**src/rtl/fpu_seq.sv**
```systemverilog
// fpu_seq: multi-cycle IEEE-754 add/sub/compare/mov unit for the COP1 path.
// Subnormal inputs flush to zero, results round to nearest-even, no subnormal outputs.
module fpu_seq #(
    parameter  int EXP_W = 8,
    parameter  int MAN_W = 23,
    localparam int W     = 1 + EXP_W + MAN_W
) (
    input  logic         clk,
    input  logic         rst,
    input  logic         start,
    input  logic [2:0]   op,
    input  logic [W-1:0] a,
    input  logic [W-1:0] b,
    output logic         busy,
    output logic         done,
    output logic [W-1:0] result,
    output logic         cc,
    output logic [3:0]   flags
);
    localparam int MW  = MAN_W + 4;   // hidden + fraction + G/R/S
    localparam int SW  = MAN_W + 5;   // MW plus carry-out
    localparam int EW  = EXP_W + 2;   // two's-complement working exponent
    localparam int LZW = $clog2(MW + 1);
    localparam logic [EW-1:0] EALL = {2'b00, {EXP_W{1'b1}}};
    localparam logic [W-1:0]  QNAN = {1'b0, {EXP_W{1'b1}}, 1'b1, {(MAN_W-1){1'b0}}};

    typedef enum logic [2:0] {IDLE, UNPACK, ALIGN, ADDSUB, NORM, ROUND} state_t;
    state_t state;
    logic   arith;

    function automatic logic [LZW-1:0] lzc(input logic [MW-1:0] v);
        logic [LZW-1:0] n;
        logic           hit;
        n   = '0;
        hit = 1'b0;
        for (int i = MW - 1; i >= 0; i--) begin
            hit = hit | v[i];
            if (!hit) n = n + LZW'(1);
        end
        return n;
    endfunction

    // Input decode, shared by the compare/mov retire and the add/sub capture
    logic [EXP_W-1:0] ea_in, eb_in;
    logic             zero_a, zero_b, nan_a, nan_b, inf_a, inf_b, sb_in, inv_in;
    logic [W-2:0]     mag_a, mag_b;
    logic             eq, lt, cmp;
    logic [W-1:0]     sp_in;

    assign ea_in  = a[W-2:MAN_W];
    assign eb_in  = b[W-2:MAN_W];
    assign zero_a = ~|ea_in;
    assign zero_b = ~|eb_in;
    assign nan_a  = (&ea_in) & (|a[MAN_W-1:0]);
    assign nan_b  = (&eb_in) & (|b[MAN_W-1:0]);
    assign inf_a  = (&ea_in) & ~(|a[MAN_W-1:0]);
    assign inf_b  = (&eb_in) & ~(|b[MAN_W-1:0]);
    assign sb_in  = b[W-1] ^ op[0];
    assign inv_in = nan_a | nan_b | (inf_a & inf_b & (a[W-1] ^ sb_in));
    assign mag_a  = zero_a ? '0 : a[W-2:0];
    assign mag_b  = zero_b ? '0 : b[W-2:0];
    assign eq     = (mag_a == mag_b) && ((a[W-1] == b[W-1]) || (mag_a == '0));
    assign lt     = !eq && ((a[W-1] != b[W-1]) ? a[W-1]
                                               : (a[W-1] ? (mag_a > mag_b) : (mag_a < mag_b)));

    always_comb begin
        case (op)
            3'b010:  cmp = eq;
            3'b011:  cmp = lt | eq;
            3'b100:  cmp = lt;
            3'b101:  cmp = ~lt;
            default: cmp = ~(lt | eq);
        endcase
        if (nan_a | nan_b) cmp = 1'b0;
    end

    always_comb begin
        if (inv_in)     sp_in = QNAN;
        else if (inf_a) sp_in = {a[W-1], {EXP_W{1'b1}}, {MAN_W{1'b0}}};
        else            sp_in = {sb_in, {EXP_W{1'b1}}, {MAN_W{1'b0}}};
    end

    // Pipeline registers; each stage reloads every cycle from the one before
    logic             sa, sb, sp, sp_inv;
    logic [EXP_W-1:0] ea, eb;
    logic [MAN_W:0]   ma, mb;
    logic [W-1:0]     sp_val;
    logic             sx_r, sub_r, ss_r, ns_r, nz_r;
    logic [EXP_W-1:0] ex_r, es_r;
    logic [MW-1:0]    mx_r, my_r, nm_r;
    logic [SW-1:0]    sum_r;
    logic [EW-1:0]    ne_r;

    // Align: the smaller magnitude shifts right, losing bits into sticky
    logic             a_big;
    logic [EXP_W-1:0] ex, ey, diff;
    logic [MAN_W:0]   mx, my;
    logic [MW-1:0]    sh_hi, sh_lo, my_al;

    assign a_big          = {ea, ma} >= {eb, mb};
    assign ex             = a_big ? ea : eb;
    assign ey             = a_big ? eb : ea;
    assign mx             = a_big ? ma : mb;
    assign my             = a_big ? mb : ma;
    assign diff           = ex - ey;
    assign {sh_hi, sh_lo} = {my, 3'b000, {MW{1'b0}}} >> diff;
    assign my_al          = (int'(diff) >= MAN_W + 3) ? {{(MW-1){1'b0}}, |my}
                                                      : {sh_hi[MW-1:1], sh_hi[0] | (|sh_lo)};

    logic [SW-1:0] sum;
    assign sum = sub_r ? ({1'b0, mx_r} - {1'b0, my_r}) : ({1'b0, mx_r} + {1'b0, my_r});

    logic [LZW-1:0] lz;
    logic [MW-1:0]  nm;
    logic [EW-1:0]  ne;
    assign lz = lzc(sum_r[MW-1:0]);

    always_comb begin
        if (sum_r[SW-1]) begin
            nm = {sum_r[SW-1:2], sum_r[1] | sum_r[0]};
            ne = {2'b00, es_r} + EW'(1);
        end else begin
            nm = sum_r[MW-1:0] << lz;
            ne = {2'b00, es_r} - EW'(lz);
        end
    end

    logic             up, inexact;
    logic [MAN_W+1:0] rm;
    logic [EW-1:0]    re;
    logic [MAN_W-1:0] frac;
    logic [W-1:0]     rnd_res;
    logic [3:0]       rnd_fl;

    assign inexact = |nm_r[2:0];
    assign up      = nm_r[2] & (nm_r[1] | nm_r[0] | nm_r[3]);
    assign rm      = {1'b0, nm_r[MW-1:3]} + (MAN_W+2)'(up);
    assign re      = rm[MAN_W+1] ? ne_r + EW'(1) : ne_r;
    assign frac    = rm[MAN_W+1] ? rm[MAN_W:1] : rm[MAN_W-1:0];

    always_comb begin
        rnd_res = {ns_r, re[EXP_W-1:0], frac};
        rnd_fl  = {3'b000, inexact};
        if (sp) begin
            rnd_res = sp_val;
            rnd_fl  = {sp_inv, 3'b000};
        end else if (nz_r) begin
            rnd_res = {ns_r, {(W-1){1'b0}}};
            rnd_fl  = 4'b0000;
        end else if ($signed(re) >= $signed(EALL)) begin
            rnd_res = {ns_r, {EXP_W{1'b1}}, {MAN_W{1'b0}}};
            rnd_fl  = 4'b0101;
        end else if (re[EW-1] || re == '0) begin
            rnd_res = {ns_r, {(W-1){1'b0}}};
            rnd_fl  = 4'b0011;
        end
    end

    always_ff @(posedge clk) begin
        if (state == IDLE && start) begin
            sa     <= a[W-1];
            sb     <= sb_in;
            ea     <= ea_in;
            eb     <= eb_in;
            ma     <= zero_a ? '0 : {1'b1, a[MAN_W-1:0]};
            mb     <= zero_b ? '0 : {1'b1, b[MAN_W-1:0]};
            sp     <= nan_a | nan_b | inf_a | inf_b;
            sp_inv <= inv_in;
            sp_val <= sp_in;
        end
        sx_r  <= a_big ? sa : sb;
        sub_r <= sa ^ sb;
        ex_r  <= ex;
        mx_r  <= {mx, 3'b000};
        my_r  <= my_al;
        sum_r <= sum;
        es_r  <= ex_r;
        ss_r  <= (sum == '0 && sub_r) ? 1'b0 : sx_r;
        nm_r  <= nm;
        ne_r  <= ne;
        ns_r  <= ss_r;
        nz_r  <= (sum_r == '0);
    end

    always_ff @(posedge clk) begin
        if (rst) begin
            state  <= IDLE;
            arith  <= 1'b0;
            busy   <= 1'b0;
            done   <= 1'b0;
            result <= '0;
            cc     <= 1'b0;
            flags  <= '0;
        end else begin
            done <= 1'b0;
            case (state)
                IDLE: if (start) begin
                    state <= UNPACK;
                    busy  <= 1'b1;
                    arith <= ~op[2] & ~op[1];
                    if (op == 3'b111) begin
                        result <= b;
                        flags  <= '0;
                        done   <= 1'b1;
                    end else if (op[2] | op[1]) begin
                        cc    <= cmp;
                        flags <= {nan_a | nan_b, 3'b000};
                        done  <= 1'b1;
                    end
                end
                UNPACK: begin
                    state <= arith ? ALIGN : IDLE;
                    busy  <= arith;
                end
                ALIGN:  state <= ADDSUB;
                ADDSUB: state <= NORM;
                NORM: begin
                    state  <= ROUND;
                    done   <= 1'b1;
                    result <= rnd_res;
                    flags  <= rnd_fl;
                end
                ROUND: begin
                    state <= IDLE;
                    busy  <= 1'b0;
                end
                default: state <= IDLE;
            endcase
        end
    end
endmodule

```
**config.mk**
```make
export PLATFORM = asap7
export DESIGN_NAME = fpu_seq
export DESIGN_NICKNAME = d
export VERILOG_FILES = /design/src/rtl/fpu_seq.sv
export SDC_FILE = /design/constraint.sdc
export NUM_CORES = 1
export LEC_CHECK = 0
export ABC_CLOCK_PERIOD_IN_PS = 420
export BUFFER_PORTS_ARGS = -buffer_cell BUFx2_ASAP7_75t_R
export CAP_MARGIN = 20
export CORE_ASPECT_RATIO = 1.25
export CORE_UTILIZATION = 38
export CORNER = BC
export CTS_BUF_LIST = BUFx2_ASAP7_75t_R BUFx4_ASAP7_75t_R BUFx8_ASAP7_75t_R
export DETAILED_ROUTE_END_ITERATION = 8
export PLACE_DENSITY_LB_ADDON = 0.05
export SYNTH_ARGS = -nofsm -noshare
export SYNTH_HDL_FRONTEND = slang
export SYNTH_SLANG_ARGS = --single-unit
```
**constraint.sdc**
```tcl
# times in ps, capacitances in fF
create_clock -name clk -period 420 [get_ports clk]
set_clock_uncertainty 5 [all_clocks]
set_input_delay 21 -clock clk [delete_from_list [all_inputs] [get_ports clk]]
set_output_delay 21 -clock clk [all_outputs]
set_load 3 [all_outputs]
```
==> results of run 1 <==
## power groups by stage
stage	registers [uW]	logic, uW	clock network (uW)
after floorplan	1630	3690	0
after global placement	1660	4810	0
after detailed placement	1660	4810	0
after CTS	1630	4940	794
after global routing	1650	5150	824
final	1630	4980	788
## metal layers
metal	GRT usage [%]	vias to the layer above	share of wire [%]
M7	0	-	0
M1	-	9439	-
M5	2.27	0	2.5
M6	0	0	0
M2	27.4	13600	38
M3	27.5	1178	53
M4	1.19	149	6.7
## layout by cell type (no fill, tap or decap), drive strengths merged, types with 9 or more instances in the layout
master	n
AO221	20
AO32	25
OR3	85
AO22	27
BUF	710
OR4	29
AND5	17
AND3	134
OA21	171
XNOR2	66
NOR2	53
AOI22	9
MAJ	38
NOR3	9
DFFHQN	250
NAND2	157
AND2	142
OA211	120
OR2	92
AO21	273
INV	238
AO211	9
AND4	36
OAI22	14
XOR2	39
AOI21	58
OR5	13
AOI211	18
OAI21	43
## cell families (layout without fill, tap and decap cells)
| kind of cell | after synthesis | after routing | synth area share [%] |
|---|---|---|---|
| AOI/OAI and AO/OA | 816 | 816 | 32.7 |
| xor gates and xnor gates | 105 | 105 | 6.06 |
| adders and majority gates | 43 | 43 | 2.16 |
| buffers and inverters | 380 | 948 | 7.68 |
| DFF | 250 | 250 | 26.2 |
| and+or+nand+nor | 768 | 769 | 25.2 |
## sequential cells by signal, summed over array words and instances, names as in the netlist, 2 cells and up
register and count:
ex_r 8, eb 8, flags 4, ea 8
my_r 27, ne_r 10, mx_r 24, sum_r 28
result 32, es_r 8, mb 24, state 3
ma 24, nm_r 27, sp_val 2
## critical path, cell delays in order, from the launching register on
cell and delay, ps:
DFFHQNx1 42, NAND3x1 12, MAJx2 24, INVx2 9, FAx1 17, MAJx2 25
AO221x1 23, AO22x2 21, OA211x2 30, OR4x1 25, AND4x1 18, OR4x1 27
OA211x2 28, AO221x1 22, OA211x2 27, OR3x1 20, AO22x1 19, XOR2x2 20
OR5x1 29, OA31x2 18
## cell type report
type	count	area, um2
clock buffer	40	6.69
clock inverter	16	1.14
fill	3940	384
inverter	222	9.81
multi-input combinational	1733	185
sequential	250	72.9
tap	222	6.47
timing repair buffer	670	57.0
## final timing paths
| check | from | to | slack, ps | cells after the start |
|---|---|---|---|---|
| setup / recovery | my_r[1]$_SDFF_PP0_ | ss_r$_SDFF_PP0_ | -45 | 19 |
| hold / removal | a[12] | ma[12]$_SDFFCE_PN0P_ | 4 | 5 |
| setup reg to reg | my_r[1]$_SDFF_PP0_ | ss_r$_SDFF_PP0_ | -45 | 19 |
| hold reg to reg | ex_r[7]$_DFF_P_ | es_r[7]$_DFF_P_ | 24 | 1 |
## per-stage QoR
step | instance area [um2] | worst slack, ps | std cells | hold WS, ps
after floorplan | 279 | -46.0 | 2362 | 12.3
after global placement | 315 | -49.6 | 2898 | 24.4
after detailed placement | 315 | -54.2 | 2898 | 24.5
after CTS | 339 | -44.8 | 3148 | 0.176
after global routing | 339 | -52.8 | 3153 | 0.958
final | 339 | -44.6 | 3153 | 4.21
## timing repair
item / in CTS / in global routing
setup buffers: 19 / 5
hold buffers: 168 / 0
pin swaps: 52 / 19
gates resized for setup: 43 / 4
gates cloned: 7 / 0
hold endpoints to repair: 89 / 0
setup endpoints to repair: 57 / 63
==> results.ini, run 1 <==
[logic_synthesis]
ys_seq_elements = 250
yosys.area.top_type = DFFHQNx1
syn_inst = 2362
synth_cell_types = 46
synth_area_per_cell_um2 = 0.118
synth.area.top_cells = DFFHQNx1 (26%), AO21x1 (8.6%), OA21x2 (6.3%)
synthTopCellsByCount = AO21x1 (272), DFFHQNx1 (250), INVx1 (222)
ys_async_sr_fraction_pct = 0
ys.flop_type = DFFHQNx1
synth.net_count = 2437
yosys.cell_count.top_type = AO21x1
ys_seq_area_share_pct = 26.2
syn_area_um2 = 278
yosysTopAreaCellShare_pct = 26.2
ys.warnings.count = 1

[routing]
drt-initial-drc-count = 487
totalWireLength_um = 8770
dr.pass1.iters = 4
vias = 24400
wl_m4_um = 589
routed_via_density = 7.73
wl_m2_um = 3310
drc = 0
wl_m3_um = 4650
wl_per_cell_um = 2.78
postRouteAntennaNets = 0

[power_and_ir_drop]
total_power_uw = 7410
p_sw_share_pct = 39.5
ir_drop_mv = 7.11
combPwrFrac_pct = 67.3
p_leak_uw = 0.234
p_int_uw = 4480
seq_power_share_pct = 22.1
net-switching-power_uw = 2920
clkPwrFrac_pct = 10.6
power_density_nw_per_um2 = 21800

[floorplan]
design.core.area_um2 = 723
io_pins = 109
initial_core_util_pct = 38.5
die_height_um = 32.3
dieArea_um2 = 845
rows = 111
die_w_um = 26.2

[global_routing]
grt-ovfl-total = 0
grt_pass1_vias = 22000
grt_max_degree = 62
grt_usage_pct = 12.2
grt_pass1_wl_um = 12700

[place]
dp_hpwl_um = 6850
place_congestion = 0.588
io_buffers = 108

[cts]
clkSinkCount = 250
clk_path_buf_depth = 3
htreeDepth = 1
cts_buffers = 31
cts_tree = done
path_clk_slew_ps = 13
clk_latency_ps = 69
cts_root_buf = BUFx8

[run]
drv_cap = 0

[timing]
worst_pin_slew_ps = 197
drv_slew = 0
rsz0062_at_grt = true
tns_ps = -286
fin_crit_ps = 465
slew_headroom_pct = 38.5
period_share_pct = 111
final_hold_viol_count = 0
setup_ws_ps = -44.6
setup_viol = 29
fmax_mhz = 2150

[status]
violations = setup timing
status = complete, but fails checks

[worst_setup_path]
required_ps = 478
worstPathArrival_ps = 523
endpoint_kind = register
crit_path_start_kind = register
path_max_fanout = 4
path_class = reg -> reg

[layout]
synthToLayoutAreaGrowth_pct = 21.9
drive_gt1_share_pct = 49.6
num-nets-final = 2983
antenna_cells = 0
fin_util_pct = 46.9

[min_path]
hold_path.class = in -> reg

Note: power is estimated with default switching activity, not from simulation.
==> run 2: changes to the inputs <==
- REMOVE_ABC_BUFFERS: unset -> 1
==> run 2 against run 1 <==
- the flow still finishes with violations (setup timing)
- core utilization is essentially flat
- die area is the same
- wire length shrank 0.95%
- sequential share of layout area is essentially flat
- final cell count is essentially flat
- register-to-register slack is essentially flat
- via count grew 0.15%
- count of clock-buffer cells in the layout grew 7
- clock power grew 2.8%
- critical path depth is the same
- first-iteration DRC count grew 3.5%
- critical endpoint unchanged
- largest power group unchanged
==> results.ini, run 2 (synthesis results as in run 1) <==
[worst_setup_path]
endpoint_kind = register
crit_path_start_kind = register
reg2reg_depth = 19  ; unchanged
required_ps = 478  ; about the same
r2r_setup_slack_ps = -46  ; about the same
path_class = reg -> reg
path_max_fanout = 4  ; unchanged
crit_start = my_r[0]$_DFF_P_
endpoint = ss_r$_SDFF_PP0_
timing.rr.start = my_r[0]$_DFF_P_
worstPathArrival_ps = 524  ; about the same
worst_r2r_endpoint = ss_r$_SDFF_PP0_

[global_routing]
grt_pass1_wl_um = 12600  ; -1.2%
grt-ovfl-total = 0  ; unchanged
grt_max_degree = 62  ; unchanged
grt_pass1_vias = 22000  ; +0.082%
grt_usage_pct = 12.0  ; -0.22 points

[cts]
htreeDepth = 1  ; unchanged
cts_buffers = 31  ; unchanged
clk_latency_ps = 70  ; about the same
clkSinkCount = 250  ; unchanged
clk_path_buf_depth = 3  ; unchanged
path_clk_slew_ps = 12  ; about the same
cts_tree = done
cts_root_buf = BUFx8

[place]
dp_hpwl_um = 6760  ; -1.3%
io_buffers = 108  ; unchanged
place_congestion = 0.597  ; +1.5%
dpl-instance-area_um2 = 314  ; -0.32%

[routing]
wl_m3_um = 4590  ; -1.3%
vias = 24400  ; +0.15%
totalWireLength_um = 8680  ; -0.95%
drc = 0  ; unchanged
wl_m2_um = 3190  ; -3.5%
dr.pass1.iters = 4  ; unchanged
postRouteAntennaNets = 0  ; unchanged
wl_m4_um = 629  ; +6.8%
routed_via_density = 7.74  ; +0.22%
drt-initial-drc-count = 504  ; +3.5%
wl_per_cell_um = 2.76  ; -0.88%

[timing]
whs_ps = 3.42  ; -0.798 ps
drv_slew = 0  ; unchanged
final_hold_viol_count = 0  ; unchanged
worst_pin_slew_ps = 193  ; -3.50 ps
period_share_pct = 111  ; +0.35 points
rsz0062_at_grt = true
setup_ws_ps = -46.0  ; -1.45 ps
setup_viol = 33  ; +14%
fmax_mhz = 2150  ; -0.31%
slew_headroom_pct = 39.5  ; +1.1 points
fin_crit_ps = 466  ; +1.45 ps

[layout]
reg_top3 = result x32, sum_r x28
top_register = result
drive_gt1_share_pct = 49.4  ; -0.21 points
fin_area_um2 = 339  ; about the same
largest_register_ffs = 32  ; unchanged
num-nets-final = 2981  ; -0.067%
synthToLayoutAreaGrowth_pct = 21.8  ; about the same
antenna_cells = 0  ; unchanged
layout.cells.most_common_list = BUFx3 (360), BUFx2 (282), AO21x1 (271), DFFHQNx1 (250), INVx1 (220)
layout_commonest_cell = BUFx3

[min_path]
hold_path.class = in -> reg
worstHoldStart = b[22]

[floorplan]
die_height_um = 32.3  ; unchanged
die_w_um = 26.2  ; unchanged
dieArea_um2 = 845  ; unchanged
io_pins = 109  ; unchanged
design.core.area_um2 = 723  ; unchanged
rows = 111  ; unchanged
initial_core_util_pct = 38.5  ; unchanged

[status]
violations = setup timing
status = complete, but fails checks

[power_and_ir_drop]
ir_drop_mv = 5.23  ; -26%
seq_power_share_pct = 22.1  ; about the same
p_int_uw = 4490  ; about the same
clkPwrFrac_pct = 11.0  ; +0.4 points
combPwrFrac_pct = 66.9  ; -0.4 points
p_leak_uw = 0.234  ; -0.18%
p_sw_share_pct = 39.2  ; -0.26 points
net-switching-power_uw = 2890  ; -1.1%
power_density_nw_per_um2 = 21800  ; -0.31%

[run]
drv_cap = 0  ; unchanged

## run 2: changes by cell type in the layout (fill, tap and decap cells not counted), moves of 4 or more
| cell | delta |
|---|---|
| NOR2x2 | +4 |
| BUFx3 | +5 |
| INVx3 | -5 |
| NOR2x1 | -4 |
| BUFx6f | -4 |
## run 2: through the flow
stage	cells	TNS (ps)	utilization (%)	setup slack, ps	total power (uW)
6_report	3151	-533	46.9	-46.0	7380
4_1_cts	3136	-642	46.6	-54.2	7340
5_1_grt	3151	-1137	46.9	-57.5	7610
2_1_floorplan	2204	-10131	-	-226	5160
3_5_place_dp	2896	-1529	43.4	-67.0	6430
3_3_place_gp	2896	-1385	43.4	-62.3	6430
## run 2: metal layers
| metal | track usage [%] | vias to the layer above | share of wire, % |
|---|---|---|---|
| M1 | - | 9435 | - |
| M2 | 26.3 | 13500 | 37 |
| M3 | 26.8 | 1254 | 53 |
| M4 | 1.68 | 183 | 7.2 |
| M5 | 2.62 | 2 | 3.2 |
| M6 | 0 | 0 | 0 |
| M7 | 0 | - | 0 |
## run 2: repair_timing
item,4_1_cts,5_1_grt
setup buffers,15,12
endpoints found under the hold margin,84,0
endpoints found under the setup margin,62,66
cloned,5,3
gates resized for setup,31,15
hold buffers,164,0
pin swaps,45,27
## run 2: worst min path at each step
stage	endpoint	slack, ps	depth (start not counted)
floorplan	flags[0]$_SDFFE_PP0P_	12	1
global placement	es_r[0]$_DFF_P_	24	1
detailed placement	es_r[0]$_DFF_P_	24	1
CTS	mb[3]$_SDFFCE_PN0P_	0.4	5
global route	mb[3]$_SDFFCE_PN0P_	1	5
finish	result[22]$_SDFFE_PP0P_	3	4
## run 2: layout make-up
type                            count  area [um2]
Timing Repair Buffer              668        56.3
Clock buffer                       47        7.51
Sequential cell                   250        72.9
Tap cell                          222        6.47
Clock inverter                      9       0.860
Multi-Input combinational cell   1733         185
Inverter                          222        9.74
Fill cell                        3839         384
## run 2: critical path, cell delays in order (launching register included)
cell      delay, ps
DFFHQNx1         43
NAND3x1          12
MAJx2            25
INVx2             9
FAx1             16
MAJx2            25
AO221x1          22
AO22x2           21
OA211x2          30
OR4x1            26
AND4x2           17
OR4x1            26
OA211x2          28
AO221x1          23
OA211x2          27
OR3x1            21
AO22x2           19
XOR2x2           19
OR5x1            29
OA31x2           18
## run 2: power by group through the flow
| stage | clock [uW] | sequential [uW] | combinational (uW) |
|---|---|---|---|
| after CTS | 821 | 1630 | 4880 |
| after floorplan | 0 | 1720 | 3440 |
| after global routing | 850 | 1650 | 5110 |
| after detailed placement | 0 | 1660 | 4770 |
| final | 810 | 1630 | 4930 |
| after global placement | 0 | 1660 | 4770 |
